--- config.mk ---
export PLATFORM = ihp-sg13g2
export DESIGN_NAME = baud_tick_gen
export DESIGN_NICKNAME = d
export VERILOG_FILES = /design/src/rtl/baud_tick_gen_pkg.sv /design/src/rtl/baud_prescaler.sv /design/src/rtl/baud_tick_gen.sv
export SDC_FILE = /design/constraint.sdc
export NUM_CORES = 1
export LEC_CHECK = 0
export BUFFER_PORTS_ARGS = -buffer_cell sg13g2_buf_2
export CORE_AREA = 24 24 180 183
export DETAILED_ROUTE_END_ITERATION = 6
export DIE_AREA = 0 0 204 207
export PLACE_DENSITY = 0.49
export SYNTH_ARGS = -nofsm -noshare
export SYNTH_HDL_FRONTEND = slang
export SYNTH_HIERARCHICAL = 1
export SYNTH_SLANG_ARGS = --single-unit
--- constraint.sdc ---
create_clock -name clk -period 2 [get_ports clk]
set_input_delay 0.1 -clock clk [delete_from_list [all_inputs] [get_ports clk]]
set_output_delay 0.1 -clock clk [all_outputs]
set_load 0.02 [all_outputs]
--- src/rtl/baud_tick_gen_pkg.sv ---
// Shared constants for the baud tick generator: default clocking, divisor
// calculation and the smallest divisor a runtime write may install.
package baud_tick_gen_pkg;

    localparam int unsigned CLK_HZ_DEF     = 100_000_000;
    localparam int unsigned BAUD_DEF       = 9600;
    localparam int unsigned OVERSAMPLE_DEF = 16;
    localparam int unsigned DIV_W_DEF      = 16;
    localparam int unsigned MIN_DIV        = 2;

    // Clock cycles per oversample tick, truncated toward zero.
    function automatic int unsigned calc_div(
        input int unsigned clk_hz,
        input int unsigned baud,
        input int unsigned os
    );
        return clk_hz / (baud * os);
    endfunction

endpackage

--- src/rtl/baud_prescaler.sv ---
// Prescaler for the baud tick generator: counts 0..div_cur-1, emits a wrap
// pulse, and double-buffers divisor writes so a running period is never cut.
module baud_prescaler
    import baud_tick_gen_pkg::*;
#(
    parameter int unsigned DIV_W   = DIV_W_DEF,
    parameter int unsigned DEF_DIV = calc_div(CLK_HZ_DEF, BAUD_DEF, OVERSAMPLE_DEF)
) (
    input  logic             clk,
    input  logic             rst_n,
    input  logic             i_en,
    input  logic             i_resync,
    input  logic             i_div_wr,
    input  logic [DIV_W-1:0] i_div_in,
    output logic             o_wrap,
    output logic             o_div_err,
    output logic [DIV_W-1:0] o_div_cur
);

    logic [DIV_W-1:0] r_pcnt;
    logic [DIV_W-1:0] r_div_cur;
    logic [DIV_W-1:0] r_shadow;
    logic             r_div_err;

    logic             w_wr_ok;
    logic             w_wr_bad;
    logic [DIV_W-1:0] w_shadow_nxt;
    logic             w_at_end;
    logic             w_wrap;

    always_comb begin
        w_wr_ok      = i_div_wr && (i_div_in >= DIV_W'(MIN_DIV));
        w_wr_bad     = i_div_wr && (i_div_in <  DIV_W'(MIN_DIV));
        w_shadow_nxt = w_wr_ok ? i_div_in : r_shadow;
        // '>=' rather than '==' so a divisor shrunk while paused below the
        // frozen count still wraps on the next enabled cycle.
        w_at_end     = (r_pcnt >= (r_div_cur - DIV_W'(1)));
        w_wrap       = i_en && !i_resync && w_at_end;
    end

    always_ff @(posedge clk) begin
        if (!rst_n) begin
            r_pcnt    <= '0;
            r_div_cur <= DIV_W'(DEF_DIV);
            r_shadow  <= DIV_W'(DEF_DIV);
            r_div_err <= 1'b0;
        end else begin
            r_shadow  <= w_shadow_nxt;
            r_div_err <= w_wr_bad;
            if (i_resync) begin
                r_pcnt    <= '0;
                r_div_cur <= w_shadow_nxt;
            end else if (!i_en) begin
                r_div_cur <= w_shadow_nxt;
            end else if (w_at_end) begin
                r_pcnt    <= '0;
                r_div_cur <= w_shadow_nxt;
            end else begin
                r_pcnt    <= r_pcnt + DIV_W'(1);
            end
        end
    end

    assign o_wrap    = w_wrap;
    assign o_div_err = r_div_err;
    assign o_div_cur = r_div_cur;

endmodule

--- src/rtl/baud_tick_gen.sv ---
// Baud tick generator: oversample and baud strobes plus a 50% duty baud
// clock, with runtime divisor update and phase resync for RX alignment.
module baud_tick_gen
    import baud_tick_gen_pkg::*;
#(
    parameter int unsigned CLK_HZ     = CLK_HZ_DEF,
    parameter int unsigned BAUD       = BAUD_DEF,
    parameter int unsigned OVERSAMPLE = OVERSAMPLE_DEF,
    parameter int unsigned DIV_W      = DIV_W_DEF,
    parameter int unsigned DEF_DIV    = calc_div(CLK_HZ, BAUD, OVERSAMPLE)
) (
    input  logic             clk,
    input  logic             rst_n,
    input  logic             en,
    input  logic             resync,
    input  logic             div_wr,
    input  logic [DIV_W-1:0] div_in,
    output logic             tick_os,
    output logic             tick_baud,
    output logic             clk_out,
    output logic             div_err,
    output logic [DIV_W-1:0] div_cur
);

    localparam int unsigned OW = (OVERSAMPLE > 1) ? $clog2(OVERSAMPLE) : 1;

    logic [OW-1:0] r_ocnt;
    logic          r_tick_os;
    logic          r_tick_baud;
    logic          r_clk_out;

    logic          w_wrap;
    logic          w_ocnt_last;
    logic          w_ocnt_half;

    baud_prescaler #(
        .DIV_W   (DIV_W),
        .DEF_DIV (DEF_DIV)
    ) u_prescaler (
        .clk       (clk),
        .rst_n     (rst_n),
        .i_en      (en),
        .i_resync  (resync),
        .i_div_wr  (div_wr),
        .i_div_in  (div_in),
        .o_wrap    (w_wrap),
        .o_div_err (div_err),
        .o_div_cur (div_cur)
    );

    always_comb begin
        w_ocnt_last = (r_ocnt == OW'(OVERSAMPLE - 1));
        w_ocnt_half = (r_ocnt == OW'(OVERSAMPLE / 2 - 1));
    end

    // clk_out flips on the same edge that raises tick_os, at mid and end of
    // each baud period, so both halves are exactly OVERSAMPLE/2 ticks long.
    always_ff @(posedge clk) begin
        if (!rst_n) begin
            r_ocnt      <= '0;
            r_tick_os   <= 1'b0;
            r_tick_baud <= 1'b0;
            r_clk_out   <= 1'b0;
        end else begin
            r_tick_os   <= w_wrap;
            r_tick_baud <= w_wrap && w_ocnt_last;
            if (resync) begin
                r_ocnt    <= '0;
                r_clk_out <= 1'b0;
            end else if (w_wrap) begin
                r_ocnt <= w_ocnt_last ? '0 : r_ocnt + OW'(1);
                if (w_ocnt_last || w_ocnt_half) begin
                    r_clk_out <= ~r_clk_out;
                end
            end
        end
    end

    assign tick_os   = r_tick_os;
    assign tick_baud = r_tick_baud;
    assign clk_out   = r_clk_out;

endmodule

# Word level (Yosys, flattened, before mapping)
# Index checks and enable logic that the tools add are counted.
# word_totals
reg_bits	56
inputBits	21
out_inout_bits	20
elab_cells	34
# classes
addsub	3
magnitude_cmp	3
n_eq_ne	3
muxes	6
n_bitwise	2
reduce_logical	9
# op_table
op	n
$mux 16	5
$add 16x1->16 const B	1
$ge 16x16->1	1
$ge 16x2->1 const B	1
$lt 16x2->1 const B	1
$sub 16x1->16 const B	1
$logic_and 1x1->1	5
$add 4x1->4 const B	1
$eq 4x3->1 const B	1
$eq 4x4->1 const B	1
$mux 4	1
$ne 3x1->1 const B	1
$not 1->1	2
$reduce_and 2->1	1
$reduce_or 2->1	1
$logic_not 1->1	1
$logic_or 1x1->1	1

# Depth between registers and ports, before layout
# Gate-level depths: netlist of the first run.
# depth
depth_word	6
depth_mapped	15
depth_no_buf	11

# Modules after synthesis
# The synthesis of the first run kept the hierarchy.
# modules_own_cells
module	n_inst	cells_per_inst	area_each_um2	seq_area_each_um2
baud_prescaler	1	493	6687.5	2400.5
baud_tick_gen	1	25	518.9	342.9

# Worst setup path before layout of the first run
# Ideal clock, no wire load.
# synth_timing
kind	flip-flop to flip-flop
start	register u_prescaler.r_div_cur[1], in the netlist u_prescaler/o_div_cur[1]
end	register r_clk_out, in the netlist clk_out
setup_time_ns	0.122
arrival_time_ns	2.073
t_required_ns	1.878
setup_slack_ns	-0.195
path_stages_with_launch	14
n_path_buf	3
synth_period_minus_slack_ns	2.195
path_cell_list	dfrbpq_1 buf_8 nor4_2 buf_8 a221oi_1 or4_1 a221oi_1 a21oi_2 o21ai_1 buf_4 and3_1 nand4_1 xor2_1 nor2_1
# synth_between
elab_chain_len	4
# synth_lines
item	line	text
start, declared	baud_prescaler.sv:21	logic [DIV_W-1:0] r_div_cur;
start signal, assigned	baud_prescaler.sv:44	r_div_cur <= DIV_W'(DEF_DIV);
start signal, assigned	baud_prescaler.sv:52	r_div_cur <= w_shadow_nxt;
start signal, assigned	baud_prescaler.sv:54	r_div_cur <= w_shadow_nxt;
$sub 16x1->16	baud_prescaler.sv:37	w_at_end = (r_pcnt >= (r_div_cur - DIV_W'(1)));
$ge 16x16->1	baud_prescaler.sv:37	
$logic_and 1x1->1	baud_prescaler.sv:38	w_wrap = i_en && !i_resync && w_at_end;
net w_wrap	baud_tick_gen.sv:32	logic w_wrap;
$reduce_and 2->1 (no line)	-	
end signal, assigned	baud_tick_gen.sv:73	r_clk_out <= ~r_clk_out;
end, declared	baud_tick_gen.sv:30	logic r_clk_out;
# The timed path passes the listed nets, and every way through them passes these cells.
# A chain may end at the register's enable or synchronous reset.

# Worst setup path after layout of the first run
# layout_timing
start	register u_prescaler.r_div_cur[1], in the netlist u_prescaler/o_div_cur[1]
end	register r_ocnt[3]
# layout_between
elab_chain_len	3
# layout_lines
item	line	text
$sub 16x1->16	baud_prescaler.sv:37	
$ge 16x16->1	baud_prescaler.sv:37	
$logic_and 1x1->1	baud_prescaler.sv:38	
net w_wrap	baud_tick_gen.sv:32	
end signal, assigned	baud_tick_gen.sv:71	r_ocnt <= w_ocnt_last ? '0 : r_ocnt + OW'(1);
end, declared	baud_tick_gen.sv:27	logic [OW-1:0] r_ocnt;
# The timed path passes the listed nets, and every way through them passes these cells.

==> run summary, run 1 <==
GPL Wtd Cong - 0.494
Avg WL per Cell - 24.2 um
Final Total Pwr - 2470 uW
Gate power share - 10.7%
worst setup margin - -0.0306 ns
most common cell after layout, fill and taps aside - buf_1
clock network fraction of total power - 26.2%
H-tree depth - 3
reg-to-reg slack, setup - -0.03 ns
Crit Path Category - reg -> reg
Non-Filler Instances - 682
compound-gate portion of the synthesized area - 16.5%
post-synthesis mux area share - 1.26%
global-route wire length before repair - 25800 um
Tapcells - 0
Rel. slew slack - 89.9%
CTS clk-pin slew, worst paths - 0.03 ns
CP endpoint kind - flip-flop
crit start category - flip-flop
Nets - 698
via count - 4065
row count - 41
WL final - 16500 um
post-synthesis simple-gate area fraction - 31.8%
most frequent cells in the layout - buf_1 (96), nand3_1 (56), tiehi (56)
gr usage total - 5.28%
Overflow after GRT - 0
maximum clock path buffer count - 2
initial DRC count - 227
total negative slack - -0.0750 ns
vias per cell - 5.96
Post-Syn Instances - 518
DPL Wire Length - 13400 um
Port-buffer cells - 40
clock sinks - 56
P&R area growth vs syn - 20.8%
crit path max-delay cell type - dfrbpq_2
multi-input logic area - 0.00385 mm^2
largest net degree at the start of global routing - 9
XOR/XNOR share of the synthesized area - 2.62%
Seq/Total Area, Yosys - 38.1%
worst slew pin tran - 0.254 ns
DIE AREA - 0.0422 mm^2
sequential cell area - 0.00275 mm^2
net switching power - 455 uW
count of hold-fix buffers inserted at cts - 0
synthesized area - 0.00721 mm^2
Num CTS Buffers - 9
Hold Crit Class - in -> reg
Initial Util - 29.8%
average size of a mapped cell - 13.9 um^2
max-slew violation count - 0
peak supply drop - 14600 uV
antenna violations before repair - 0
leakage power - 0.995 uW
Final Skew - 0.00313 ns
period utilization - 102%
Post-Place Setup Slack - -0.0647 ns
synthesis-stage register bit count - 56
Power Dens Cells - 284 mW/mm^2
placed cells - 649
Max stage delay on crit path - 0.19 ns
RSZ-0062 raised after global routing - true
Worst EP required - 2.06 ns
Layout fillers - 1627
Antenna Cells - 0
chip height - 207 um
share of layout cells above drive strength 1 - 15.5%
Worst Path Arrival - 2.09 ns
Yosys warning count - 4
core box area - 0.0242 mm^2
Flop pwr share - 63.1%
cells along the critical path - nor4_2, buf_2, buf_1, nand3_1, buf_2, a21oi_2, a221oi_1, buf_1, nor2_2, nor2_2, o21ai_1, and3_2, nand4_1, buf_4, xor2_1, nor2_1
Cell variety after synth - 32
ys flop type - dfrbpq_1
I/O pin count - 41
largest family of logic cells by synthesized area - simple AND/OR/NAND/NOR gates
pins over their fanout limit - 0
number of max-cap violations - 0
die width - 204 um
maximum net fanout on the critical path - 7
Final setup viols - 3
status - finished, violations left
Hold Slack - 0.104 ns
Worst-Skew Late Latency - 0.18 ns
failing checks - negative setup slack
Int Power - 2020 uW
Routed Antenna Nets - 0
clk root buf - buf_8
Tmin final - 2.03 ns
drt pass-1 iters - 4
number of global-route vias before repair - 4002
fmax - 492 MHz
Final Hold Viols - 0
TritonCTS clock tree - done
number of remaining DRC errors - 0
switching share of total power - 18.4%
path summary, 6_finish.rpt:
check | startpoint | to | cells after the start
max | u_prescaler/o_div_cur[1] | r_ocnt[3] | 16
max reg2reg | u_prescaler/o_div_cur[1] | r_ocnt[3] | 16
min | rst_n | tick_os | 2
min reg2reg | r_ocnt[3] | tick_baud | 2
Yosys cell counts, drive strengths merged, types with 11 or more instances:
| cell type | instances | area share [%] |
|---|---|---|
| a21oi | 44 | 6.4 |
| a221oi | 19 | 3.8 |
| and2 | 18 | 2.3 |
| buf | 57 | 8.0 |
| dfrbpq | 56 | 38 |
| inv | 21 | 1.6 |
| nand2 | 39 | 3.9 |
| nand2b | 19 | 2.4 |
| nand3 | 56 | 7.0 |
| nand4 | 12 | 1.8 |
| nor2 | 36 | 3.7 |
| nor3 | 34 | 4.3 |
| nor4 | 11 | 2.0 |
| o21ai | 35 | 4.4 |
worst max-delay path, delay by kind of cell, from the launching register on:
family	cells	cell delay, ns
flip-flops	1	0.19
AO/OA/AOI/OAI	3	0.24
AND/OR/NAND/NOR	7	0.79
buffers and inverters	5	0.59
XOR/XNOR	1	0.10
power by group through the flow:
| stage | Clock, uW | Sequential, uW | Combinational [uW] |
|---|---|---|---|
| global placement | 0 | 1570 | 253 |
| finish | 647 | 1560 | 265 |
| detailed placement | 0 | 1580 | 257 |
| global route | 719 | 1560 | 297 |
| floorplan | 0 | 1580 | 160 |
| CTS | 674 | 1560 | 261 |
metal layers:
metal,wire length (um),track usage [%]
Metal3,7320,8.52
Metal5,20,0
Metal4,462,0
Metal2,8710,13.1
stage by stage:
| stage | area, um^2 | utilization, % |
|---|---|---|
| final | 8710 | 36.0 |
| after global routing | 8710 | 36.0 |
| after CTS | 8520 | 35.2 |
| after detailed placement | 8180 | 33.8 |
| after global placement | 8180 | 33.8 |
| after floorplan | 7650 | - |
state kept, by name, summed over array words and instances (netlist names):
name,count
tick_baud,1
r_ocnt,4
u_prescaler/r_shadow,16
u_prescaler/r_pcnt,16
u_prescaler/o_div_err,1
tick_os,1
clk_out,1
u_prescaler/o_div_cur,16
layout make-up:
type,count,area share (%)
Clock buffer,16,3.02
Inverter,21,1.31
Multi-Input combinational cell,382,44.3
Sequential cell,56,31.6
Tie cell,56,4.67
Timing Repair Buffer,151,15.1
logic make-up after synthesis:
kind of cell | count (synthesis)
buf+inv | 78
compound gates | 110
flops | 56
mux | 5
other cells | 2
simple gates | 254
xor+xnor | 13
what timing repair did:
action | in CTS | in global routing
pin swaps | 6 | 6
endpoints found under the setup margin | 6 | 37
setup buffers | 8 | 10
endpoints found under the hold margin | 0 | 0
resized for setup | 2 | 27
Note: power is estimated with default switching activity, not from simulation.
==> inputs of run 2 (changes only) <==
--- a/config.mk
+++ b/config.mk
@@ -6,10 +6,12 @@
 export NUM_CORES = 1
 export LEC_CHECK = 0
 export BUFFER_PORTS_ARGS = -buffer_cell sg13g2_buf_2
+export CELL_PAD_IN_SITES_DETAIL_PLACEMENT = 1
+export CELL_PAD_IN_SITES_GLOBAL_PLACEMENT = 1
 export CORE_AREA = 24 24 180 183
 export DETAILED_ROUTE_END_ITERATION = 6
 export DIE_AREA = 0 0 204 207
-export PLACE_DENSITY = 0.49
+export PLACE_DENSITY = 0.6
 export SYNTH_ARGS = -nofsm -noshare
 export SYNTH_HDL_FRONTEND = slang
 export SYNTH_HIERARCHICAL = 1
==> run 2 against run 1 <==
Compared with the run above: the flow still finishes with violations (negative setup slack); count of clock-buffer cells in the layout unchanged; clock power increased by 3.2%; sequential share of layout area about the same; via count increased by 0.86%; total power increased by 1.2%; sequential power about the same; non-clock buffer count decreased by 1; critical path depth decreased by 2; maximum frequency decreased by 0.55%; setup slack got worse by 0.011 ns.
==> run summary, run 2 (synthesis gave the netlist of run 1 again) <==
largest net degree at the start of global routing - 9 (unchanged)
Final Skew - 0.00602 ns (was 0.00313 ns)
failing checks - negative setup slack (unchanged)
RR Endpoint - r_ocnt[1] (was r_ocnt[3])
Post-Place Setup Slack - -0.160 ns (was -0.0647 ns)
CP endpoint - r_ocnt[1] (was r_ocnt[3])
Avg WL per Cell - 27.0 um (was 24.2 um)
worst setup margin - -0.0418 ns (was -0.0306 ns)
Tmin final - 2.04 ns (was 2.03 ns)
most frequent cells in the layout - buf_1 (92), nand3_1 (56), tiehi (56) (was buf_1 (96), nand3_1 (56), tiehi (56))
Hold Crit Class - in -> reg (unchanged)
crit start category - flip-flop (unchanged)
Overflow after GRT - 0 (unchanged)
chip height - 207 um (unchanged)
via count - 4100 (was 4065)
routed wl Metal4 - 317 um (was 462 um)
reg-to-reg slack, setup - -0.04 ns (was -0.03 ns)
R2R depth - 14 (was 16)
vias per cell - 6.02 (was 5.96)
clk root buf - buf_8 (unchanged)
WL final - 18400 um (was 16500 um)
DPL Wire Length - 14500 um (was 13400 um)
P&R area growth vs syn - 20.8% (unchanged)
Final Hold Viols - 0 (unchanged)
drt pass-1 iters - 4 (unchanged)
initial DRC count - 187 (was 227)
Metal3 wire length - 7740 um (was 7320 um)
Tapcells - 0 (unchanged)
Non-Filler Instances - 681 (was 682)
count of hold-fix buffers inserted at cts - 0 (unchanged)
Port-buffer cells - 40 (unchanged)
status - finished, violations left (unchanged)
hold_sp - div_in[15] (was rst_n)
pins over their fanout limit - 0 (unchanged)
Util after Layout - 36.0% (unchanged)
Metal2 wire length - 10300 um (was 8710 um)
row count - 41 (unchanged)
number of remaining DRC errors - 0 (unchanged)
Routed Antenna Nets - 0 (unchanged)
DIE AREA - 0.0422 mm^2 (unchanged)
Setup crit start - u_prescaler/o_div_cur[3] (was u_prescaler/o_div_cur[1])
Crit Path Category - reg -> reg (unchanged)
most common cell after layout, fill and taps aside - buf_1 (unchanged)
TritonCTS clock tree - done (unchanged)
Worst EP required - 2.06 ns (about the same)
Worst Path Arrival - 2.10 ns (was 2.09 ns)
core box area - 0.0242 mm^2 (unchanged)
share of layout cells above drive strength 1 - 16.0% (was 15.5%)
H-tree depth - 3 (unchanged)
antenna violations before repair - 0 (unchanged)
maximum net fanout on the critical path - 8 (was 7)
GPL Wtd Cong - 0.485 (was 0.494)
placed cells - 648 (was 649)
Initial Util - 29.8% (unchanged)
Final setup viols - 3 (unchanged)
number of global-route vias before repair - 4184 (was 4002)
fmax - 490 MHz (was 492 MHz)
maximum clock path buffer count - 2 (unchanged)
number of max-cap violations - 0 (unchanged)
Worst Hold Depth - 3 (was 2)
worst slew pin tran - 0.396 ns (was 0.254 ns)
Num CTS Buffers - 9 (unchanged)
Worst-Skew Late Latency - 0.19 ns (was 0.18 ns)
crit path max-delay cell type - or4_1 (was dfrbpq_2)
RSZ-0062 raised after global routing - true (unchanged)
total negative slack - -0.103 ns (was -0.0750 ns)
gr usage total - 5.88% (was 5.28%)
worst reg2reg startpoint - u_prescaler/o_div_cur[3] (was u_prescaler/o_div_cur[1])
clock sinks - 56 (unchanged)
leakage power - 0.934 uW (was 0.995 uW)
CTS clk-pin slew, worst paths - 0.03 ns (about the same)
Power Dens Cells - 287 mW/mm^2 (was 284 mW/mm^2)
Max stage delay on crit path - 0.22 ns (was 0.19 ns)
CP endpoint kind - flip-flop (unchanged)
period utilization - 102% (about the same)
Nets - 697 (was 698)
I/O pin count - 41 (unchanged)
die width - 204 um (unchanged)
max-slew violation count - 0 (unchanged)
global-route wire length before repair - 28300 um (was 25800 um)
peak supply drop - 4670 uV (was 14600 uV)
Rel. slew slack - 84.2% (was 89.9%)
Antenna Cells - 0 (unchanged)
cells along the critical path - nor4_2, buf_1, buf_4, a221oi_1, or4_1, a221oi_1, a21oi_2, o21ai_1, and3_2, buf_1, buf_8, nand2_1, xor2_1, nor2_1 (was nor4_2, buf_2, buf_1, nand3_1, buf_2, a21oi_2, a221oi_1, buf_1, nor2_2, nor2_2, o21ai_1, and3_2, nand4_1, buf_4, xor2_1, nor2_1)
## run 2: cell types whose count changed in the layout (fill, tap and decap cells not counted), sizes merged
cell,change
buf,-1
## run 2: metal layers
layer	share of wire, %	GRT usage (%)
Metal4	1.7	0.148
Metal5	0	0
Metal3	42	8.87
Metal2	56	15.3
## run 2: repair_timing
item,4_1_cts,5_1_grt
gates resized for setup,12,21
pin swaps,7,13
setup buffers,11,8
setup endpoints to repair,27,39
## run 2: cell type report
cell class	instances	area (um^2)
fillers	1834	15500
tie cells	56	406
inverters	21	114
clock buffers	16	263
repair buffers	150	1330
multi-input cells	382	3840
flip-flops and latches	56	2750
## run 2: how the worst min path moves through the flow
stage	endpoint
floorplan	tick_baud
global placement	tick_baud
detailed placement	tick_baud
CTS	tick_baud
global route	tick_os
finish	u_prescaler/r_shadow[15]
## run 2: through the flow
step	total power (uW)	hold slack [ns]	area [um^2]
detailed placement	1840	0.278	8150
global placement	1830	0.271	8150
floorplan	1740	0.190	7650
finish	2500	0.141	8710
global route	2610	0.138	8710
CTS	2520	0.129	8550
## run 2: power breakdown
part           internal [uW]  switching (uW)  total, uW
registers               1540            19.4       1560
clock network            371             297        668
logic                    107             165        272
## run 2: critical path, delay by kind of cell (launching register included)
| kind | cells | cell delay [ns] |
|---|---|---|
| compound gates | 4 | 0.55 |
| xor+xnor | 1 | 0.10 |
| buf+inv | 4 | 0.40 |
| simple gates | 5 | 0.67 |
| flops | 1 | 0.19 |
==> inputs of run 3 (changes only) <==
--- a/config.mk
+++ b/config.mk
@@ -8,11 +8,12 @@
 export BUFFER_PORTS_ARGS = -buffer_cell sg13g2_buf_2
 export CELL_PAD_IN_SITES_DETAIL_PLACEMENT = 1
 export CELL_PAD_IN_SITES_GLOBAL_PLACEMENT = 1
-export CORE_AREA = 24 24 180 183
+export CORE_AREA = 24 24 155 158
 export DETAILED_ROUTE_END_ITERATION = 6
-export DIE_AREA = 0 0 204 207
-export PLACE_DENSITY = 0.6
+export DIE_AREA = 0 0 179 182
+export PLACE_DENSITY = 0.8
 export SYNTH_ARGS = -nofsm -noshare
 export SYNTH_HDL_FRONTEND = slang
 export SYNTH_HIERARCHICAL = 1
 export SYNTH_SLANG_ARGS = --single-unit
+export TNS_END_PERCENT = 5
==> run 3 against run 2 <==
Compared with the run above: the run still ends with negative setup slack unresolved; maximum frequency down 1.3%; cell count fell by 3.8%; setup slack got worse by 0.028 ns; sequential cell count stayed put; largest cell class unchanged.
==> run summary, run 3 (synthesis gave the netlist of run 1 again) <==
status - finished, violations left (unchanged)
failing checks - negative setup slack (unchanged)
P&R area growth vs syn - 15.2% (was 20.8%)
max-slew violation count - 0 (unchanged)
Worst-Skew Late Latency - 0.25 ns (was 0.19 ns)
Avg WL per Cell - 27.1 um (was 27.0 um)
Antenna Cells - 0 (unchanged)
period utilization - 103% (was 102%)
RSZ-0062 raised after global routing - true (unchanged)
Non-Filler Instances - 655 (was 681)
pins over their fanout limit - 0 (unchanged)
Final Hold Viols - 0 (unchanged)
core box area - 0.0168 mm^2 (was 0.0242 mm^2)
Final Total Pwr - 2290 uW (was 2500 uW)
H-tree depth - 3 (unchanged)
Tapcells - 0 (unchanged)
cell mode on critical path - buf_1
Setup crit start - u_prescaler/o_div_cur[7] (was u_prescaler/o_div_cur[3])
Post-Place Setup Slack - -0.0698 ns (was -0.160 ns)
peak supply drop - 13300 uV (was 4670 uV)
most frequent cells in the layout - buf_1 (73), nand3_1 (56), tiehi (56) (was buf_1 (92), nand3_1 (56), tiehi (56))
worst reg2reg startpoint - u_prescaler/o_div_cur[7] (was u_prescaler/o_div_cur[3])
Hold Slack - 0.0250 ns (was 0.141 ns)
placed cells - 629 (was 648)
number of global-route vias before repair - 4107 (was 4184)
number of remaining DRC errors - 0 (unchanged)
maximum clock path buffer count - 2 (unchanged)
Num CTS Buffers - 9 (unchanged)
Routed Antenna Nets - 0 (unchanged)
worst setup margin - -0.0697 ns (was -0.0418 ns)
drt pass-1 iters - 5 (was 4)
initial DRC count - 276 (was 187)
worst slew pin tran - 0.352 ns (was 0.396 ns)
Worst Path Arrival - 2.15 ns (was 2.10 ns)
CP endpoint - u_prescaler/o_div_cur[9] (was r_ocnt[1])
vias per cell - 6.27 (was 6.02)
largest net degree at the start of global routing - 9 (unchanged)
most common cell after layout, fill and taps aside - buf_1 (unchanged)
Power Dens Cells - 276 mW/mm^2 (was 287 mW/mm^2)
Tmin final - 2.07 ns (was 2.04 ns)
crit path max-delay cell type - dfrbpq_2 (was or4_1)
Final Skew - 0.0154 ns (was 0.00602 ns)
DPL Wire Length - 14000 um (was 14500 um)
Crit Path Category - reg -> reg (unchanged)
Overflow after GRT - 0 (unchanged)
DIE AREA - 0.0326 mm^2 (was 0.0422 mm^2)
reg-to-reg slack, setup - -0.07 ns (was -0.04 ns)
Final setup viols - 11 (was 3)
number of max-cap violations - 0 (unchanged)
clk root buf - buf_4 (was buf_8)
chip height - 182 um (was 207 um)
cells along the critical path - nor4_2, nand4_1, buf_2, buf_1, nand2b_1, a21oi_1, nor4_2, nand2b_1, buf_1, buf_1, buf_1, buf_1, buf_4, nor3_1, nor3_1 (was nor4_2, buf_1, buf_4, a221oi_1, or4_1, a221oi_1, a21oi_2, o21ai_1, and3_2, buf_1, buf_8, nand2_1, xor2_1, nor2_1)
TritonCTS clock tree - done (unchanged)
CTS clk-pin slew, worst paths - 0.07 ns (was 0.03 ns)
antenna violations before repair - 0 (unchanged)
via count - 4104 (was 4100)
I/O pin count - 41 (unchanged)
clock sinks - 56 (unchanged)
fmax - 483 MHz (was 490 MHz)
Levels on crit path - 15 (was 14)
Initial Util - 42.9% (was 29.8%)
Rel. slew slack - 86.0% (was 84.2%)
Nets - 671 (was 697)
GPL Wtd Cong - 0.470 (was 0.485)
CP bufs+invs - 7 (was 4)
R2R depth - 15 (was 14)
row count - 34 (was 41)
gr usage total - 7.45% (was 5.88%)
global-route wire length before repair - 28000 um (was 28300 um)
die width - 179 um (was 204 um)
leakage power - 0.489 uW (was 0.934 uW)
crit start category - flip-flop (unchanged)
RR Endpoint - u_prescaler/o_div_cur[9] (was r_ocnt[1])
Hold Crit Class - in -> reg (unchanged)
WL final - 17800 um (was 18400 um)
Worst EP required - 2.08 ns (was 2.06 ns)
family with the most delay on the worst path - simple AND/OR/NAND/NOR gates (unchanged)
maximum net fanout on the critical path - 8 (unchanged)
share of layout cells above drive strength 1 - 14.4% (was 16.0%)
Max stage delay on crit path - 0.22 ns (about the same)
count of hold-fix buffers inserted at cts - 0 (unchanged)
Port-buffer cells - 40 (unchanged)
CP endpoint kind - flip-flop (unchanged)
total negative slack - -0.430 ns (was -0.103 ns)
-- run 3: cell types whose count changed in the layout (fill, tap and decap cells not counted), moves of 3 or more --
| cell | before | now |
|---|---|---|
| buf_1 | 92 | 73 |
| buf_4 | 6 | 13 |
| buf_8 | 15 | 0 |
| nor2_1 | 32 | 35 |
| nor2_2 | 4 | 1 |
| nor3_1 | 31 | 34 |
| nor3_2 | 3 | 0 |
-- run 3: final cells by class --
class | count | area (um^2)
Tie cell | 56 | 406
Inverter | 21 | 114
Sequential cell | 56 | 2750
Timing Repair Buffer | 124 | 1030
Fill cell | 1248 | 8480
Multi-Input combinational cell | 382 | 3820
Clock buffer | 16 | 181
-- run 3: worst min path at each step --
stage | cells past startpoint | startpoint | slack [ns] | end
6_report | 3 | div_wr | 0.03 | u_prescaler/o_div_err
5_1_grt | 3 | div_wr | 0.01 | u_prescaler/o_div_err
4_1_cts | 3 | div_wr | 0.01 | u_prescaler/o_div_err
3_5_place_dp | 3 | div_wr | 0.29 | u_prescaler/o_div_err
3_3_place_gp | 2 | r_ocnt[3] | 0.28 | tick_baud
2_1_floorplan | 2 | rst_n | 0.19 | tick_baud
-- run 3: tightest hold or removal path, stage by stage --
cell and delay (ns):
buf_2 0.08, inv_1 0.04, nor3_1 0.04
-- run 3: what timing repair did --
item / CTS / global route
pin swaps: 7 / 8
gates cloned: 0 / 0
gates resized for setup: 9 / 8
setup endpoints to repair: 22 / 34
setup buffers: 8 / 3
-- run 3: metal layers --
layer,GRT usage [%],wire (um),up-vias
Metal2,19.1,9560,1913
Metal4,0,557,0
Metal1,-,-,2077
Metal3,11.4,7650,114
Metal5,0,0,-
-- run 3: through the flow --
stage	util, %	instance area (um^2)
2_1_floorplan	-	7650
3_3_place_gp	47.5	7970
3_5_place_dp	47.5	7970
4_1_cts	49.2	8250
5_1_grt	49.5	8300
6_report	49.5	8300
-- run 3: where the power goes --
group          total (uW)  internal (uW)  switching (uW)
clock network         477            206             271
registers            1550           1530            18.6
logic                 258           92.6             166
